**src/rtl/ahb_master_arbiter.sv**
```systemverilog
// Round-robin AHB master arbiter: muxes NO_OF_MASTERS requesters onto one bridge slave port.
// Latency: bus mux is combinational; grant moves one HCLK after an arbitration point.
// Backpressure: HREADY=0 freezes grant, data-phase owner and transfer count.
module ahb_master_arbiter #(
  parameter int NO_OF_MASTERS = 4,
  parameter int ADDR_WIDTH    = 32,
  parameter int DATA_WIDTH    = 32,
  parameter int BURST_LIMIT   = 16,
  localparam int MW = (NO_OF_MASTERS > 1) ? $clog2(NO_OF_MASTERS) : 1,
  localparam int CW = $clog2(BURST_LIMIT) + 1
) (
  input  logic                                HCLK,
  input  logic                                HRESET,
  input  logic [NO_OF_MASTERS-1:0]            HBUSREQ,
  input  logic [NO_OF_MASTERS*ADDR_WIDTH-1:0] HADDR_M,
  input  logic [NO_OF_MASTERS*2-1:0]          HTRANS_M,
  input  logic [NO_OF_MASTERS-1:0]            HWRITE_M,
  input  logic [NO_OF_MASTERS*DATA_WIDTH-1:0] HWDATA_M,
  input  logic                                HREADY,
  input  logic                                HRESP,
  output logic [ADDR_WIDTH-1:0]               HADDR,
  output logic [1:0]                          HTRANS,
  output logic                                HWRITE,
  output logic [DATA_WIDTH-1:0]               HWDATA,
  output logic                                HSELAHB,
  output logic [NO_OF_MASTERS-1:0]            HGRANT,
  output logic [MW-1:0]                       HMASTER,
  output logic [MW-1:0]                       HMASTER_DATA,
  output logic [NO_OF_MASTERS-1:0]            HRESP_M
);

  localparam logic [1:0] ST_PARK     = 2'd0;
  localparam logic [1:0] ST_OWNED    = 2'd1;
  localparam logic [1:0] ST_HANDOVER = 2'd2;

  localparam logic [1:0] TR_IDLE   = 2'b00;
  localparam logic [1:0] TR_NONSEQ = 2'b10;

  logic [1:0]               state;
  logic [CW-1:0]            xfer_cnt;
  logic                     limit_hit;
  logic                     others_req;
  logic                     owner_req;
  logic                     any_req;
  logic                     arb_point;
  logic                     xfer_acc;
  logic                     grant_chg;
  logic [NO_OF_MASTERS-1:0] req_eff;
  logic [MW-1:0]            winner;
  logic [MW-1:0]            cand;
  logic                     found;

  // Address/control come from the address-phase owner, write data from the data-phase owner.
  assign HADDR   = HADDR_M[HMASTER*ADDR_WIDTH +: ADDR_WIDTH];
  assign HTRANS  = HTRANS_M[HMASTER*2 +: 2];
  assign HWRITE  = HWRITE_M[HMASTER];
  assign HWDATA  = HWDATA_M[HMASTER_DATA*DATA_WIDTH +: DATA_WIDTH];
  assign HSELAHB = HTRANS[1];

  assign xfer_acc   = HREADY && HTRANS[1];
  assign others_req = |(HBUSREQ & ~HGRANT);
  assign limit_hit  = (xfer_cnt == CW'(BURST_LIMIT));

  // Once the owner has used its transfer budget, hide its request while anyone else is waiting.
  always_comb begin
    req_eff = HBUSREQ;
    if (limit_hit && others_req) begin
      req_eff[HMASTER] = 1'b0;
    end
  end

  assign owner_req = req_eff[HMASTER];
  assign any_req   = |req_eff;

  // Grant may only move between transfers: owner idle, or owner starting a NONSEQ it no longer wants to keep.
  assign arb_point = HREADY && ((HTRANS == TR_IDLE) || ((HTRANS == TR_NONSEQ) && !owner_req));

  // Round-robin search from HMASTER+1, wrapping, with the current owner considered last.
  always_comb begin
    winner = HMASTER;
    found  = 1'b0;
    cand   = '0;
    for (int k = 1; k <= NO_OF_MASTERS; k++) begin
      cand = MW'((int'(HMASTER) + k) % NO_OF_MASTERS);
      if (!found && req_eff[cand]) begin
        winner = cand;
        found  = 1'b1;
      end
    end
  end

  assign grant_chg = arb_point && any_req && (winner != HMASTER);

  // Grant register and arbitration state; grant is only touched at an arbitration point.
  always_ff @(posedge HCLK) begin
    if (HRESET) begin
      HGRANT  <= NO_OF_MASTERS'(1);
      HMASTER <= '0;
      state   <= ST_PARK;
    end else if (arb_point) begin
      if (!any_req) begin
        state <= ST_PARK;
      end else if (winner != HMASTER) begin
        HGRANT  <= NO_OF_MASTERS'(1) << winner;
        HMASTER <= winner;
        state   <= ST_HANDOVER;
      end else begin
        state <= ST_OWNED;
      end
    end else if (state == ST_HANDOVER) begin
      state <= ST_OWNED;
    end
  end

  // Transfers accepted for the current owner; restarts on handover and sticks at the limit.
  always_ff @(posedge HCLK) begin
    if (HRESET) begin
      xfer_cnt <= '0;
    end else if (grant_chg) begin
      xfer_cnt <= '0;
    end else if (xfer_acc && !limit_hit) begin
      xfer_cnt <= xfer_cnt + 1'b1;
    end
  end

  // Data-phase owner follows the address phase each time a real transfer is accepted.
  always_ff @(posedge HCLK) begin
    if (HRESET) begin
      HMASTER_DATA <= '0;
    end else if (xfer_acc) begin
      HMASTER_DATA <= HMASTER;
    end
  end

  // Route the bridge response back only to the master owning the data phase.
  always_comb begin
    HRESP_M = '0;
    if (!HRESET) begin
      HRESP_M[HMASTER_DATA] = HRESP;
    end
  end

endmodule

```
**config.mk**
```make
export PLATFORM = ihp-sg13g2
export DESIGN_NAME = ahb_master_arbiter
export DESIGN_NICKNAME = d
export VERILOG_FILES = /design/src/rtl/ahb_master_arbiter.sv
export SDC_FILE = /design/constraint.sdc
export NUM_CORES = 1
export LEC_CHECK = 0
export ABC_CLOCK_PERIOD_IN_PS = 1300
export BUFFER_PORTS_ARGS = -buffer_cell sg13g2_buf_2
export CAP_MARGIN = 25
export CORE_ASPECT_RATIO = 1.2
export CORE_MARGIN = 18
export CORE_UTILIZATION = 32
export CTS_BUF_LIST = sg13g2_buf_16
export DETAILED_ROUTE_END_ITERATION = 10
export PLACE_DENSITY = 0.85
export SLEW_MARGIN = 20
export SYNTH_ARGS = -nofsm -noshare
export SYNTH_HDL_FRONTEND = slang
export SYNTH_SLANG_ARGS = --single-unit
```
**constraint.sdc**
```tcl
create_clock -name HCLK -period 1.3 [get_ports HCLK]
set_clock_uncertainty 0.05 [all_clocks]
set_input_delay 0.195 -clock HCLK [delete_from_list [all_inputs] [get_ports HCLK]]
set_output_delay 0.195 -clock HCLK [all_outputs]
set_load 0.02 [all_outputs]
```
[Word level (Yosys, flattened, before mapping)]
Cells that the tools add are included.
Word-level totals
  bits in registers: 13
  output and inout bits: 80
  word-level logic and storage cells: 77
Operators by class
  shifts and indexed selects: 4
  $add $sub $neg: 5
  mux-type cells: 25
  bitwise operators: 5
  reductions and logical operators: 23
  $lt $le $gt $ge: 8
  equal/unequal tests: 3
Operators with widths (number)
  128-bit by 8-bit variable part select with 32-bit output: 2
  2-bit by 3-bit < comparator with 1-bit output (second input constant): 6
  4-bit AND: 3
  1-bit binary-select mux with 2-bit select: 6
  1-bit logical AND: 12
  1-bit 2-to-1 mux: 11
  2-bit 2-to-1 mux: 4
  4-bit 2-to-1 mux: 2
  4-bit inverter: 2
  4-bit OR reduction: 2
  8-bit by 4-bit variable part select with 2-bit output: 1
  5-bit by 1-bit adder with 5-bit output (second input constant): 1
  5-bit == test (second input constant): 1
  1-bit zero test: 5
  2-bit by 1-bit adder with 2-bit output (second input constant): 2
  2-bit adder (second input constant): 2
  1-bit demux with 2-bit select: 2
  2-bit by 1-bit greater-or-equal comparator with 1-bit output (second input constant): 2
  1-bit by 2-bit left shift with 4-bit output (first input constant): 1
  3-bit AND reduction: 1
  2-bit == test (second input constant): 1
  2-bit zero test: 1
  2-bit != test: 1
  2-bit OR reduction: 1
  1-bit logical OR: 1

[Depth between registers and ports, before layout]
Gate-level depths: netlist of run 1.
  depth after elaboration: 22
  mapped depth: 7

[Worst setup path before layout of run 1]
No wires, ideal clock.
  path kind: register to register
  start point: register HMASTER[1]
  end point: register HMASTER[1]
  setup slack: -0.181 ns
  path buffers: 2
  stages on the path, launching flop included: 7
  arrival: 1.309 ns
  path through: dfrbpq_1 buf_16 mux4_1 or4_1 buf_4 nor2_2 mux2_1
On the way
  elaborated cells on any way between the ends: 45
  classes of those cells: add/sub (4); order compare (2); eq/ne (2); shift (1); mux (20); bitwise (2); reduce/logical (14)
RTL lines
  from (decl): RTL line 27  | output logic [MW-1:0] HMASTER,
  from (signal assigned): RTL line 105  | HMASTER <= winner;
  8-bit by 4-bit variable part select with 2-bit output (*): RTL line 55  | assign HTRANS = HTRANS_M[HMASTER*2 +: 2];
  named net HTRANS[0]: RTL line 22  | output logic [1:0] HTRANS,
  2-bit == test: RTL line 76  | assign arb_point = HREADY && ((HTRANS == TR_IDLE) || ((HTRANS == TR_NONSEQ) && !owner_req));
  1-bit logical AND: RTL line 76
  1-bit logical OR (*): RTL line 76
  1-bit logical AND (*): RTL line 76
  3-bit AND reduction (no source line) (*)
The timed path passes the listed nets; every way through them passes the cells marked *. The select of a mux whose other input is x is not followed.
A chain may end at the register's enable or synchronous reset.

[Final worst setup path of run 1]
  start point: register HMASTER[1]
  end point: register HGRANT[3]
On the way
  word-level cells in the longest chain between the ends: 21
  elaborated cells on any way between the ends: 46
  classes of those cells: add/sub (4); order compare (2); eq/ne (2); shift (2); mux (20); bitwise (2); reduce/logical (14)
RTL lines
  2-bit by 3-bit < comparator with 1-bit output (implied by the code) / 2-bit by 1-bit greater-or-equal comparator with 1-bit output (equally long branches): RTL line 68  | req_eff[HMASTER] = 1'b0;
  1-bit logical AND (implied by the code): RTL line 68
  1-bit 2-to-1 mux (implied by the code): RTL line 68
  1-bit demux with 2-bit select: RTL line 68
  4-bit inverter (no source line)
  4-bit AND (no source line)
  4-bit 2-to-1 mux: RTL line 67  | if (limit_hit && others_req) begin
  1-bit binary-select mux with 2-bit select: RTL line 85  | if (!found && req_eff[cand]) begin
  (+5 left out)
  1-bit zero test: RTL line 85
  1-bit logical AND: RTL line 85
  1-bit 2-to-1 mux: RTL line 85
  1-bit zero test: RTL line 85
  1-bit logical AND: RTL line 85
  2-bit 2-to-1 mux: RTL line 85
  2-bit != test: RTL line 103  | end else if (winner != HMASTER) begin
  3-bit AND reduction (no source line)
  to (signal assigned): RTL line 104  | HGRANT <= NO_OF_MASTERS'(1) << winner;
  to (decl): RTL line 26  | output logic [NO_OF_MASTERS-1:0] HGRANT,
Parallel ways exist; a longest one is shown, timed or not. The select of a mux whose other input is x is not followed.

==> flow_metrics.py, run 1 <==
metrics = {
    "timing": {
        "drv_fanout": 0,
        "slew_headroom_pct": 89.6,
        "hold-worst-slack_ns": 0.214,
        "setup_ws_ns": -0.0303,
        "period_needed_ns": 1.33,
        "fmax_mhz": 752,
        "slew_viol_final": 0,
        "worstMarginPinSlew_ns": 0.260,
        "setup_viol": 18,
        "rsz0062_at_grt": "yes",
        "hold_viol": 0,
        "fin_crit_sh_pct": 102,
        "fin_setup_tns_ns": -0.250,
    },
    "placed_design": {
        "dp_slack_ns": -0.121,
        "place_congestion": 0.718,
        "port_buffers": 355,
        "dp.cells": 578,
        "dp_hpwl_um": 21200,
    },
    "synthesis": {
        "synth_cell_type_count": 31,
        "syn-cell-area_um2": 4320,
        "yosysMostFrequentCell": "mux4_1",
        "synth_seq_cells": 13,
        "synth_cells": 191,
        "ys_seq_area_share_pct": 14.7,
        "yosysTopAreaCell": "mux4_1",
        "synth_common_cells": "mux4_1, dfrbpq_1, buf_1, nand2_1, buf_2",
        "synth.avg_cell_area_um2": 22.6,
        "yosysWarnings": 1,
        "synth_top_flop_cell": "dfrbpq_1",
        "yosysTopAreaCellShare_pct": 59.1,
        "synth.area.top_cells": "mux4_1, dfrbpq_1, mux2_1",
    },
    "final_layout": {
        "final_nets": 870,
        "syn_to_final_growth_pct": 93.5,
        "layout.cells.non_filler": 593,
        "layout-drive-gt1-share_pct": 66.8,
        "antenna_cells": 0,
    },
    "critical_path": {
        "r2r_end": "HGRANT[3]$_SDFFE_PP0P_",
        "arrival_ns": 1.28,
        "reg2reg_depth": 7,
        "start_kind": "register",
        "crit-reg2reg-launch": "HMASTER[1]$_SDFFE_PP0P_",
        "required_ns": 1.25,
        "cp_slowest_cell": "mux4_1",
        "crit_path_end": "HGRANT[3]$_SDFFE_PP0P_",
        "path_cells": "buf_8 -> mux4_1 -> inv_1 -> a221oi_1 -> buf_2 -> or4_1 -> a21oi_2",
        "crit_path_end_kind": "register",
        "critPathMaxStageDelay_ns": 0.28,
        "ff2ff_setup_slack_ns": -0.03,
        "cp-startpoint": "HMASTER[1]$_SDFFE_PP0P_",
        "critical_path_class": "reg2reg",
        "path_max_fanout": 6,
    },
    "clocking": {
        "ctsLongestPathBuffers": 2,
        "cts_hold_buffers": 0,
        "cts_made_buffers": 3,
        "clock_sinks": 13,
        "htreeDepth": 1,
        "cts_tree": "done",
        "clkLatencyLatePin_ns": 0.12,
        "cts.clk_slew.worst_paths_ns": 0.02,
        "clock-root-buffer": "buf_16",
    },
    "outcome": {
        "status": "finished with violations",
        "violations": "setup timing",
    },
    "pwr": {
        "intPower_w": 0.00157,
        "leakage_nw": 388,
        "pwr-share-seq_pct": 26.3,
        "clkPwrFrac_pct": 21.1,
        "vdd_drop_max_uv": 4000,
        "p_switching_w": 0.000617,
        "comb_power_share_pct": 52.6,
        "power_w": 0.00218,
        "swShare_pct": 28.3,
        "p_per_area_nw_per_um2": 261,
    },
    "die": {
        "die-area_um2": 23200,
        "tap_cells": 0,
        "core_area_um2": 13200,
        "fp.dieW_um": 142,
        "boundaryPins": 356,
        "initial_utilization_pct": 32.8,
        "num_rows": 33,
        "die_h_um": 163,
    },
    "routing": {
        "drc": 0,
        "routed_wl_um": 23500,
        "metal2_length_um": 9220,
        "wl_metal3_um": 12800,
        "firstDrtPassIters": 5,
        "wl_metal4_um": 1450,
        "drtIter0Drc": 281,
        "avgRoutedWirePerCell_um": 39.6,
        "vias_per_cell": 5.92,
        "ant_nets": 0,
        "dr_total_vias": 3509,
    },
    "global_routing": {
        "antenna_found_initial": 0,
        "grt_max_degree": 9,
        "grt_overflow_total": 0,
        "grt_first_pass_wirelength_um": 30400,
        "grt_usage_pct": 12.5,
        "grt_pass1_vias": 3475,
    },
    "min_path": {
        "hold_class": "in2reg",
        "holdPathStages": 2,
    },
    "job": {
        "drv_cap": 0,
    },
}
## flip-flops by register name (all words and copies together) (netlist names)
signal and flops:
HMASTER_DATA 2, HGRANT 4, HMASTER 2, xfer_cnt 5
## layer usage
layer / part of all wire (%) / vias to the layer above / track usage [%]
Metal1: - / 1677 / -
Metal3: 54 / 215 / 22.6
Metal4: 6.1 / 4 / 1.04
Metal2: 39 / 1613 / 26.7
Metal5: 0.15 / - / 0
## per-stage QoR
step	cell area [um2]	utilization, %
after floorplan	4420	-
after detailed placement	7830	59.5
final	8360	63.5
after CTS	8100	61.5
after global placement	7830	59.4
after global routing	8360	63.5
## logic make-up (layout without fill, tap and decap cells)
logic type,Yosys count,count (layout),share of synthesized area (%)
other,1,13,0.168
DFF,13,13,14.7
buffers and inverters,31,421,6.59
and+or+nand+nor,55,55,12.2
AOI/OAI and AO/OA,14,14,3.36
muxes,73,73,61.6
xor gates and xnor gates,4,4,1.34
## power by group through the flow
stage	sequential, W	clock, W	combinational [W]
global route	0.000575	0.000481	0.00120
floorplan	0.000579	0	0.000524
CTS	0.000573	0.000466	0.00109
finish	0.000574	0.000460	0.00115
global placement	0.000578	0	0.00103
detailed placement	0.000578	0	0.00106
## worst min path at each step
stage / startpoint / end / slack [ns]
after floorplan: xfer_cnt[4]$_SDFFE_PP0P_ / xfer_cnt[4]$_SDFFE_PP0P_ / 0.25
after global placement: xfer_cnt[4]$_SDFFE_PP0P_ / xfer_cnt[4]$_SDFFE_PP0P_ / 0.27
after detailed placement: HGRANT[1]$_SDFFE_PP0P_ / HGRANT[1]$_SDFFE_PP0P_ / 0.27
after CTS: HRESET / HGRANT[1]$_SDFFE_PP0P_ / 0.20
after global routing: HRESET / HGRANT[1]$_SDFFE_PP0P_ / 0.21
final: HRESET / HGRANT[1]$_SDFFE_PP0P_ / 0.21
## area by class of cell
cell class                      instances  area [um2]
Clock buffer                            3         136
Clock inverter                          1        5.44
Fill cell                             625        4810
Inverter                                6        32.7
Multi-Input combinational cell        146        3430
Sequential cell                        13         642
Tie cell                               13        94.3
Timing Repair Buffer                  411        4020
## worst max-delay path, delay by kind of cell (launching register included)
| family | cells | cell delay (ns) |
|---|---|---|
| compound gates | 2 | 0.12 |
| simple gates | 1 | 0.22 |
| flops | 1 | 0.23 |
| buf+inv | 3 | 0.30 |
| mux | 1 | 0.28 |
## layout by cell type, fill, tap and decap left out, drive strengths merged
cell type | Yosys | layout
nor3 | 7 | 7
mux4 | 67 | 67
or4 | 3 | 3
a21oi | 7 | 7
or3 | 1 | 1
nand4 | 3 | 3
nand2 | 11 | 11
inv | 6 | 7
or2 | 1 | 1
o21ai | 3 | 3
nor2 | 6 | 6
nand3 | 2 | 2
and2 | 2 | 2
nor2b | 4 | 4
a21o | 2 | 2
a221oi | 2 | 2
tiehi | 1 | 13
and3 | 2 | 2
buf | 25 | 414
nand2b | 8 | 8
nand3b | 1 | 1
xnor2 | 1 | 1
xor2 | 3 | 3
nor4 | 4 | 4
dfrbpq | 13 | 13
mux2 | 6 | 6
## what timing repair did
action                                  CTS  global route
pin swaps                                 0             9
resized for setup                        13            18
setup buffers                             3             8
endpoints found under the setup margin   53            24
(Power assumes the default switching activity.)
==> run 2, diff against run 1 <==
Settings changed: CORE_ASPECT_RATIO 1.2 to unset.
==> run 2 against run 1 <==
Against the previous run:
- the flow still finishes with violations (setup timing)
- sequential power hardly changed
- power fell by 0.95%
- first-iteration DRC count decreased by 40%
- critical path depth up 2
- sequential cell count did not move
- non-clock buffer count rose by 4
- fmax decreased by 1.6%
- routed wire length grew 2.0%
- largest cell class unchanged
- sequential share of layout area about the same
- combinational power about the same
- cell area decreased by 0.41%
==> flow_metrics.py, run 2 (synthesized netlist as in run 1, its figures left out) <==
metrics = {
    "min_path": {
        "holdPathStages": 2,
        "min_to": "xfer_cnt[0]$_SDFFE_PP0P_",
        "hold_class": "in2reg",
        "hp-start": "HRESET",
    },
    "pwr": {
        "comb_power_share_pct": 52.3,
        "p_per_area_nw_per_um2": 260,
        "clkPwrFrac_pct": 21.0,
        "intPower_w": 0.00155,
        "p_switching_w": 0.000616,
        "leakage_nw": 385,
        "swShare_pct": 28.5,
        "pwr-share-seq_pct": 26.7,
        "vdd_drop_max_uv": 5940,
    },
    "critical_path": {
        "crit-reg2reg-launch": "HMASTER[1]$_SDFFE_PP0P_",
        "critical_path_class": "reg2reg",
        "r2r_end": "HGRANT[2]$_SDFFE_PP0P_",
        "crit_path_end_kind": "register",
        "critPathMostFrequentCell": "mux2_1",
        "arrival_ns": 1.30,
        "critPathMaxStageDelay_ns": 0.23,
        "crit_family": "buffers and inverters",
        "path_cells": "buf_8 -> buf_16 -> mux2_1 -> nand2_2 -> a221oi_1 -> buf_1 -> nor2_2 -> buf_2 -> mux2_1",
        "ff2ff_setup_slack_ns": -0.05,
        "start_kind": "register",
        "reg2reg_depth": 9,
        "cp_slowest_cell": "dfrbpq_2",
        "required_ns": 1.25,
        "critPathBufInv": 4,
        "path_max_fanout": 8,
    },
    "job": {
        "drv_cap": 0,
    },
    "final_layout": {
        "layout_commonest_cell": "buf_2",
        "design_area_um2": 8330,
        "layout-drive-gt1-share_pct": 67.7,
        "top_register": "xfer_cnt",
        "fill_cells": 626,
        "largest_reg_flops": 5,
        "reg_top3": "xfer_cnt x5, HGRANT x4",
        "antenna_cells": 0,
        "final_nets": 874,
        "final_cell_mix": "buf_2, mux4_1, buf_1",
        "syn_to_final_growth_pct": 92.7,
    },
    "die": {
        "die_h_um": 152,
        "initial_utilization_pct": 32.9,
        "num_rows": 30,
        "boundaryPins": 356,
        "tap_cells": 0,
        "die-area_um2": 23200,
        "fp.dieW_um": 152,
        "core_area_um2": 13100,
    },
    "global_routing": {
        "grt_pass1_vias": 3626,
        "grt_usage_pct": 13.1,
        "grt_max_degree": 9,
        "antenna_found_initial": 0,
        "grt_overflow_total": 0,
        "grt_first_pass_wirelength_um": 32800,
    },
    "timing": {
        "setup_ws_ns": -0.0521,
        "period_needed_ns": 1.35,
        "fin_crit_sh_pct": 104,
        "slew_viol_final": 0,
        "fmax_mhz": 740,
        "drv_fanout": 0,
        "setup_viol": 7,
        "rsz0062_at_grt": "yes",
        "worstMarginPinSlew_ns": 0.198,
        "slew_headroom_pct": 92.1,
        "hold_viol": 0,
    },
    "clocking": {
        "cts_hold_buffers": 0,
        "clock_sinks": 13,
        "cts.clk_slew.worst_paths_ns": 0.02,
        "ctsLongestPathBuffers": 2,
        "cts_tree": "done",
        "clkLatencyLatePin_ns": 0.12,
        "htreeDepth": 1,
        "clock-root-buffer": "buf_16",
        "cts_made_buffers": 3,
    },
    "placed_design": {
        "place_congestion": 0.700,
        "dp_hpwl_um": 21800,
        "port_buffers": 355,
        "placed_area_um2": 7870,
        "dp_slack_ns": -0.190,
    },
    "routing": {
        "drc": 0,
        "routed_wl_um": 24000,
        "firstDrtPassIters": 4,
        "ant_nets": 0,
        "vias_per_cell": 5.97,
        "avgRoutedWirePerCell_um": 40.2,
        "drtIter0Drc": 170,
        "dr_total_vias": 3564,
    },
    "outcome": {
        "status": "finished with violations",
        "violations": "setup timing",
    },
}
-- run 2: changes by cell type in the layout (fill, tap and decap cells not counted), sizes merged --
cell / previous run / this run
buf: 414 / 418
-- run 2: power groups by stage --
stage	Sequential, W	Clock, W	Combinational [W]
floorplan	0.000579	0	0.000524
global placement	0.000579	0	0.00102
detailed placement	0.000580	0	0.00106
CTS	0.000577	0.000459	0.00108
global route	0.000579	0.000476	0.00119
finish	0.000577	0.000453	0.00113
-- run 2: per-layer routing --
layer / up-vias / global-route usage, % / routed length, um / share of wire, %
Metal2: 1741 / 30.7 / 11700 / 49
Metal3: 132 / 21.5 / 11200 / 47
Metal1: 1685 / - / - / -
Metal5: - / 0.392 / 181 / 0.76
Metal4: 6 / 0.808 / 830 / 3.5
-- run 2: stage by stage --
stage	TNS (ns)	util (%)	power, W	std cells	hold WS (ns)
after CTS	-0.155	61.9	0.00212	590	0.206
after floorplan	-0.422	-	0.00110	203	0.251
after global placement	-0.000365	59.9	0.00160	580	0.270
final	-0.221	63.5	0.00216	597	0.203
after detailed placement	-1.79	60.0	0.00164	581	0.274
after global routing	-0.917	63.5	0.00224	597	0.213
-- run 2: cell type report --
cell class	instances	area (um2)	share of cell area (%)
Clock buffer	3	136	1.63
Clock inverter	1	5.44	0.0654
Inverter	6	32.7	0.392
Multi-Input combinational cell	146	3450	41.4
Sequential cell	13	642	7.71
Tie cell	13	94.3	1.13
Timing Repair Buffer	415	3970	47.7
-- run 2: worst reg2reg max path, delay by kind of cell (launching register included) --
kind / cells / stage delay [ns]
buffers and inverters: 4 / 0.38
and+or+nand+nor: 2 / 0.16
AOI/OAI and AO/OA: 1 / 0.08
DFF: 1 / 0.23
muxes: 2 / 0.34
-- run 2: worst max path at each step --
stage | startpoint | end | depth (start not counted) | slack [ns]
6_report | HMASTER[1]$_SDFFE_PP0P_ | HGRANT[2]$_SDFFE_PP0P_ | 9 | -0.05
5_1_grt | HMASTER[1]$_SDFFE_PP0P_ | HMASTER[1]$_SDFFE_PP0P_ | 9 | -0.1
4_1_cts | HMASTER[1]$_SDFFE_PP0P_ | HMASTER[0]$_SDFFE_PP0P_ | 9 | -0.04
3_5_place_dp | HMASTER[1]$_SDFFE_PP0P_ | xfer_cnt[0]$_SDFFE_PP0P_ | 8 | -0.19
3_3_place_gp | HMASTER[1]$_SDFFE_PP0P_ | HADDR[5] | 4 | -0.0004
2_1_floorplan | HMASTER[1]$_SDFFE_PP0P_ | HMASTER[1]$_SDFFE_PP0P_ | 6 | -0.10
-- run 2: timing repair --
action	in CTS	in global routing
gates resized for setup	19	22
pin swaps	4	12
hold endpoints to repair	0	0
setup buffers	5	7
setup endpoints to repair	47	43
==> run 3, diff against run 2 <==
Settings changed: ABC_CLOCK_PERIOD_IN_PS 1300 to 1700, CORE_UTILIZATION 32 to 38, PLACE_DENSITY 0.85 to 0.94.
Clock period 1.3 ns to 1.7 ns, I/O delays scaled along.
==> run 3 against run 2 <==
Against the previous run:
- the run now ends clean
- sequential share of layout area is 0.51 points higher
- die area shrank 12%
- sequential cell count did not move
- clock-buffer cell count unchanged
- cell area decreased by 7.0%
- combinational power shrank 30%
- final cell count fell by 5.0%
- global-route usage grew 1.6 points
- power decreased by 27%
- clock power down 24%
- routed wire length shrank 1.8%
- non-clock buffer count fell by 30
- critical path type is now reg2out
- largest cell class unchanged
- largest power group unchanged
==> flow_metrics.py, run 3 (synthesized netlist as in run 1, its figures left out) <==
metrics = {
    "outcome": {
        "status": "complete, no violations",
    },
    "routing": {
        "dr_total_vias": 3414,
        "drtIter0Drc": 263,
        "ant_nets": 0,
        "firstDrtPassIters": 4,
        "vias_per_cell": 6.02,
        "drc": 0,
        "avgRoutedWirePerCell_um": 41.5,
        "routed_wl_um": 23500,
    },
    "clocking": {
        "htreeDepth": 1,
        "clock-root-buffer": "buf_16",
        "cts_setup_buffers": 0,
        "clkLatencyLatePin_ns": 0.12,
        "cts_tree": "done",
        "cts_made_buffers": 3,
        "cts_hold_buffers": 0,
        "cts.clk_slew.worst_paths_ns": 0.02,
        "clock_sinks": 13,
        "ctsLongestPathBuffers": 2,
    },
    "timing": {
        "drv_fanout": 0,
        "rsz0062_at_grt": "no",
        "fmax_mhz": 608,
        "period_needed_ns": 1.65,
        "slew_viol_final": 0,
        "fin_setup_tns_ns": 0,
        "setup_ws_ns": 0.0545,
        "hold-worst-slack_ns": 0.270,
        "setup_viol": 0,
        "worstMarginPinSlew_ns": 0.383,
        "hold_viol": 0,
        "fin_crit_sh_pct": 96.8,
        "slew_headroom_pct": 84.7,
    },
    "final_layout": {
        "final_cell_mix": "buf_2, mux4_1, buf_1",
        "layout-drive-gt1-share_pct": 64.6,
        "reg_top3": "xfer_cnt x5, HGRANT x4",
        "layout.cells.non_filler": 567,
        "syn_to_final_growth_pct": 79.3,
        "multi_input_area_um2": 3390,
        "regArea_um2": 637,
        "largest_reg_flops": 5,
        "top_register": "xfer_cnt",
        "fill_cells": 491,
        "final_nets": 844,
        "layout_commonest_cell": "buf_2",
        "antenna_cells": 0,
    },
    "critical_path": {
        "critical_path_class": "reg2out",
        "start_kind": "register",
        "arrival_ns": 1.34,
        "path_max_fanout": 8,
        "crit_path_end_kind": "primary output",
        "ff2ff_setup_slack_ns": 0.14,
        "required_ns": 1.39,
    },
    "die": {
        "die-area_um2": 20300,
        "initial_utilization_pct": 39.9,
        "num_rows": 27,
        "tap_cells": 0,
        "fp.dieW_um": 143,
        "die_h_um": 143,
        "boundaryPins": 356,
        "core_area_um2": 10800,
    },
    "placed_design": {
        "port_buffers": 355,
        "dp_slack_ns": 0.0310,
        "dp_hpwl_um": 21900,
        "dp.cells": 563,
        "place_congestion": 0.647,
    },
    "global_routing": {
        "antenna_found_initial": 0,
        "grt_first_pass_wirelength_um": 31400,
        "grt_usage_pct": 14.7,
        "grt_max_degree": 9,
        "grt_overflow_total": 0,
        "grt_pass1_vias": 3478,
    },
    "min_path": {
        "hold_class": "in2reg",
    },
    "pwr": {
        "leakage_nw": 261,
        "p_per_area_nw_per_um2": 204,
        "vdd_drop_max_uv": 3000,
    },
    "job": {
        "drv_cap": 0,
    },
}
-- run 3: path summary, 6_finish.rpt --
path,from,to,depth (start not counted)
worst max-delay path,HMASTER[1]$_SDFFE_PP0P_,HADDR[22],4
worst min-delay path,HRESET,HMASTER_DATA[0]$_SDFFE_PP0P_,2
worst max register to register,HMASTER[1]$_SDFFE_PP0P_,HMASTER[1]$_SDFFE_PP0P_,6
worst min register to register,HGRANT[3]$_SDFFE_PP0P_,HGRANT[3]$_SDFFE_PP0P_,2
-- run 3: stage by stage --
| step | utilization (%) | power, W | instance area, um2 |
|---|---|---|---|
| 2_1_floorplan | - | 0.000843 | 4410 |
| 6_report | 71.5 | 0.00158 | 7750 |
| 5_1_grt | 71.5 | 0.00164 | 7750 |
| 4_1_cts | 71.5 | 0.00158 | 7740 |
| 3_3_place_gp | 70.2 | 0.00120 | 7600 |
| 3_5_place_dp | 70.2 | 0.00123 | 7600 |
-- run 3: worst max-delay path, cell delays in order, from the launching register on --
cell,delay [ns]
dfrbpq_1,0.30
buf_2,0.24
buf_2,0.26
mux4_1,0.30
buf_2,0.12
-- run 3: area by class of cell --
cell class                 instances  area share [%]
timing repair buffer             385            44.5
multi-input combinational        146            43.8
sequential                        13            8.22
clock buffer                       3            1.76
tie                               13            1.22
inverter                           6           0.422
clock inverter                     1          0.0703
-- run 3: what timing repair did --
action                     4_1_cts  5_1_grt
pin swaps                        0        0
gates resized for setup          1        1
setup endpoints to repair        8        2
-- run 3: layer usage --
layer	global-route usage, %	wire (um)	vias up
Metal1	-	-	1622
Metal3	22.9	10700	151
Metal5	0.395	152	-
Metal4	1.59	1210	6
Metal2	35.5	11500	1635
-- run 3: report_power, final --
part	internal, W	switching (W)	total (W)
sequential	0.000429	0.0000123	0.000441
clock	0.000259	0.0000869	0.000346
combinational	0.000445	0.000348	0.000793
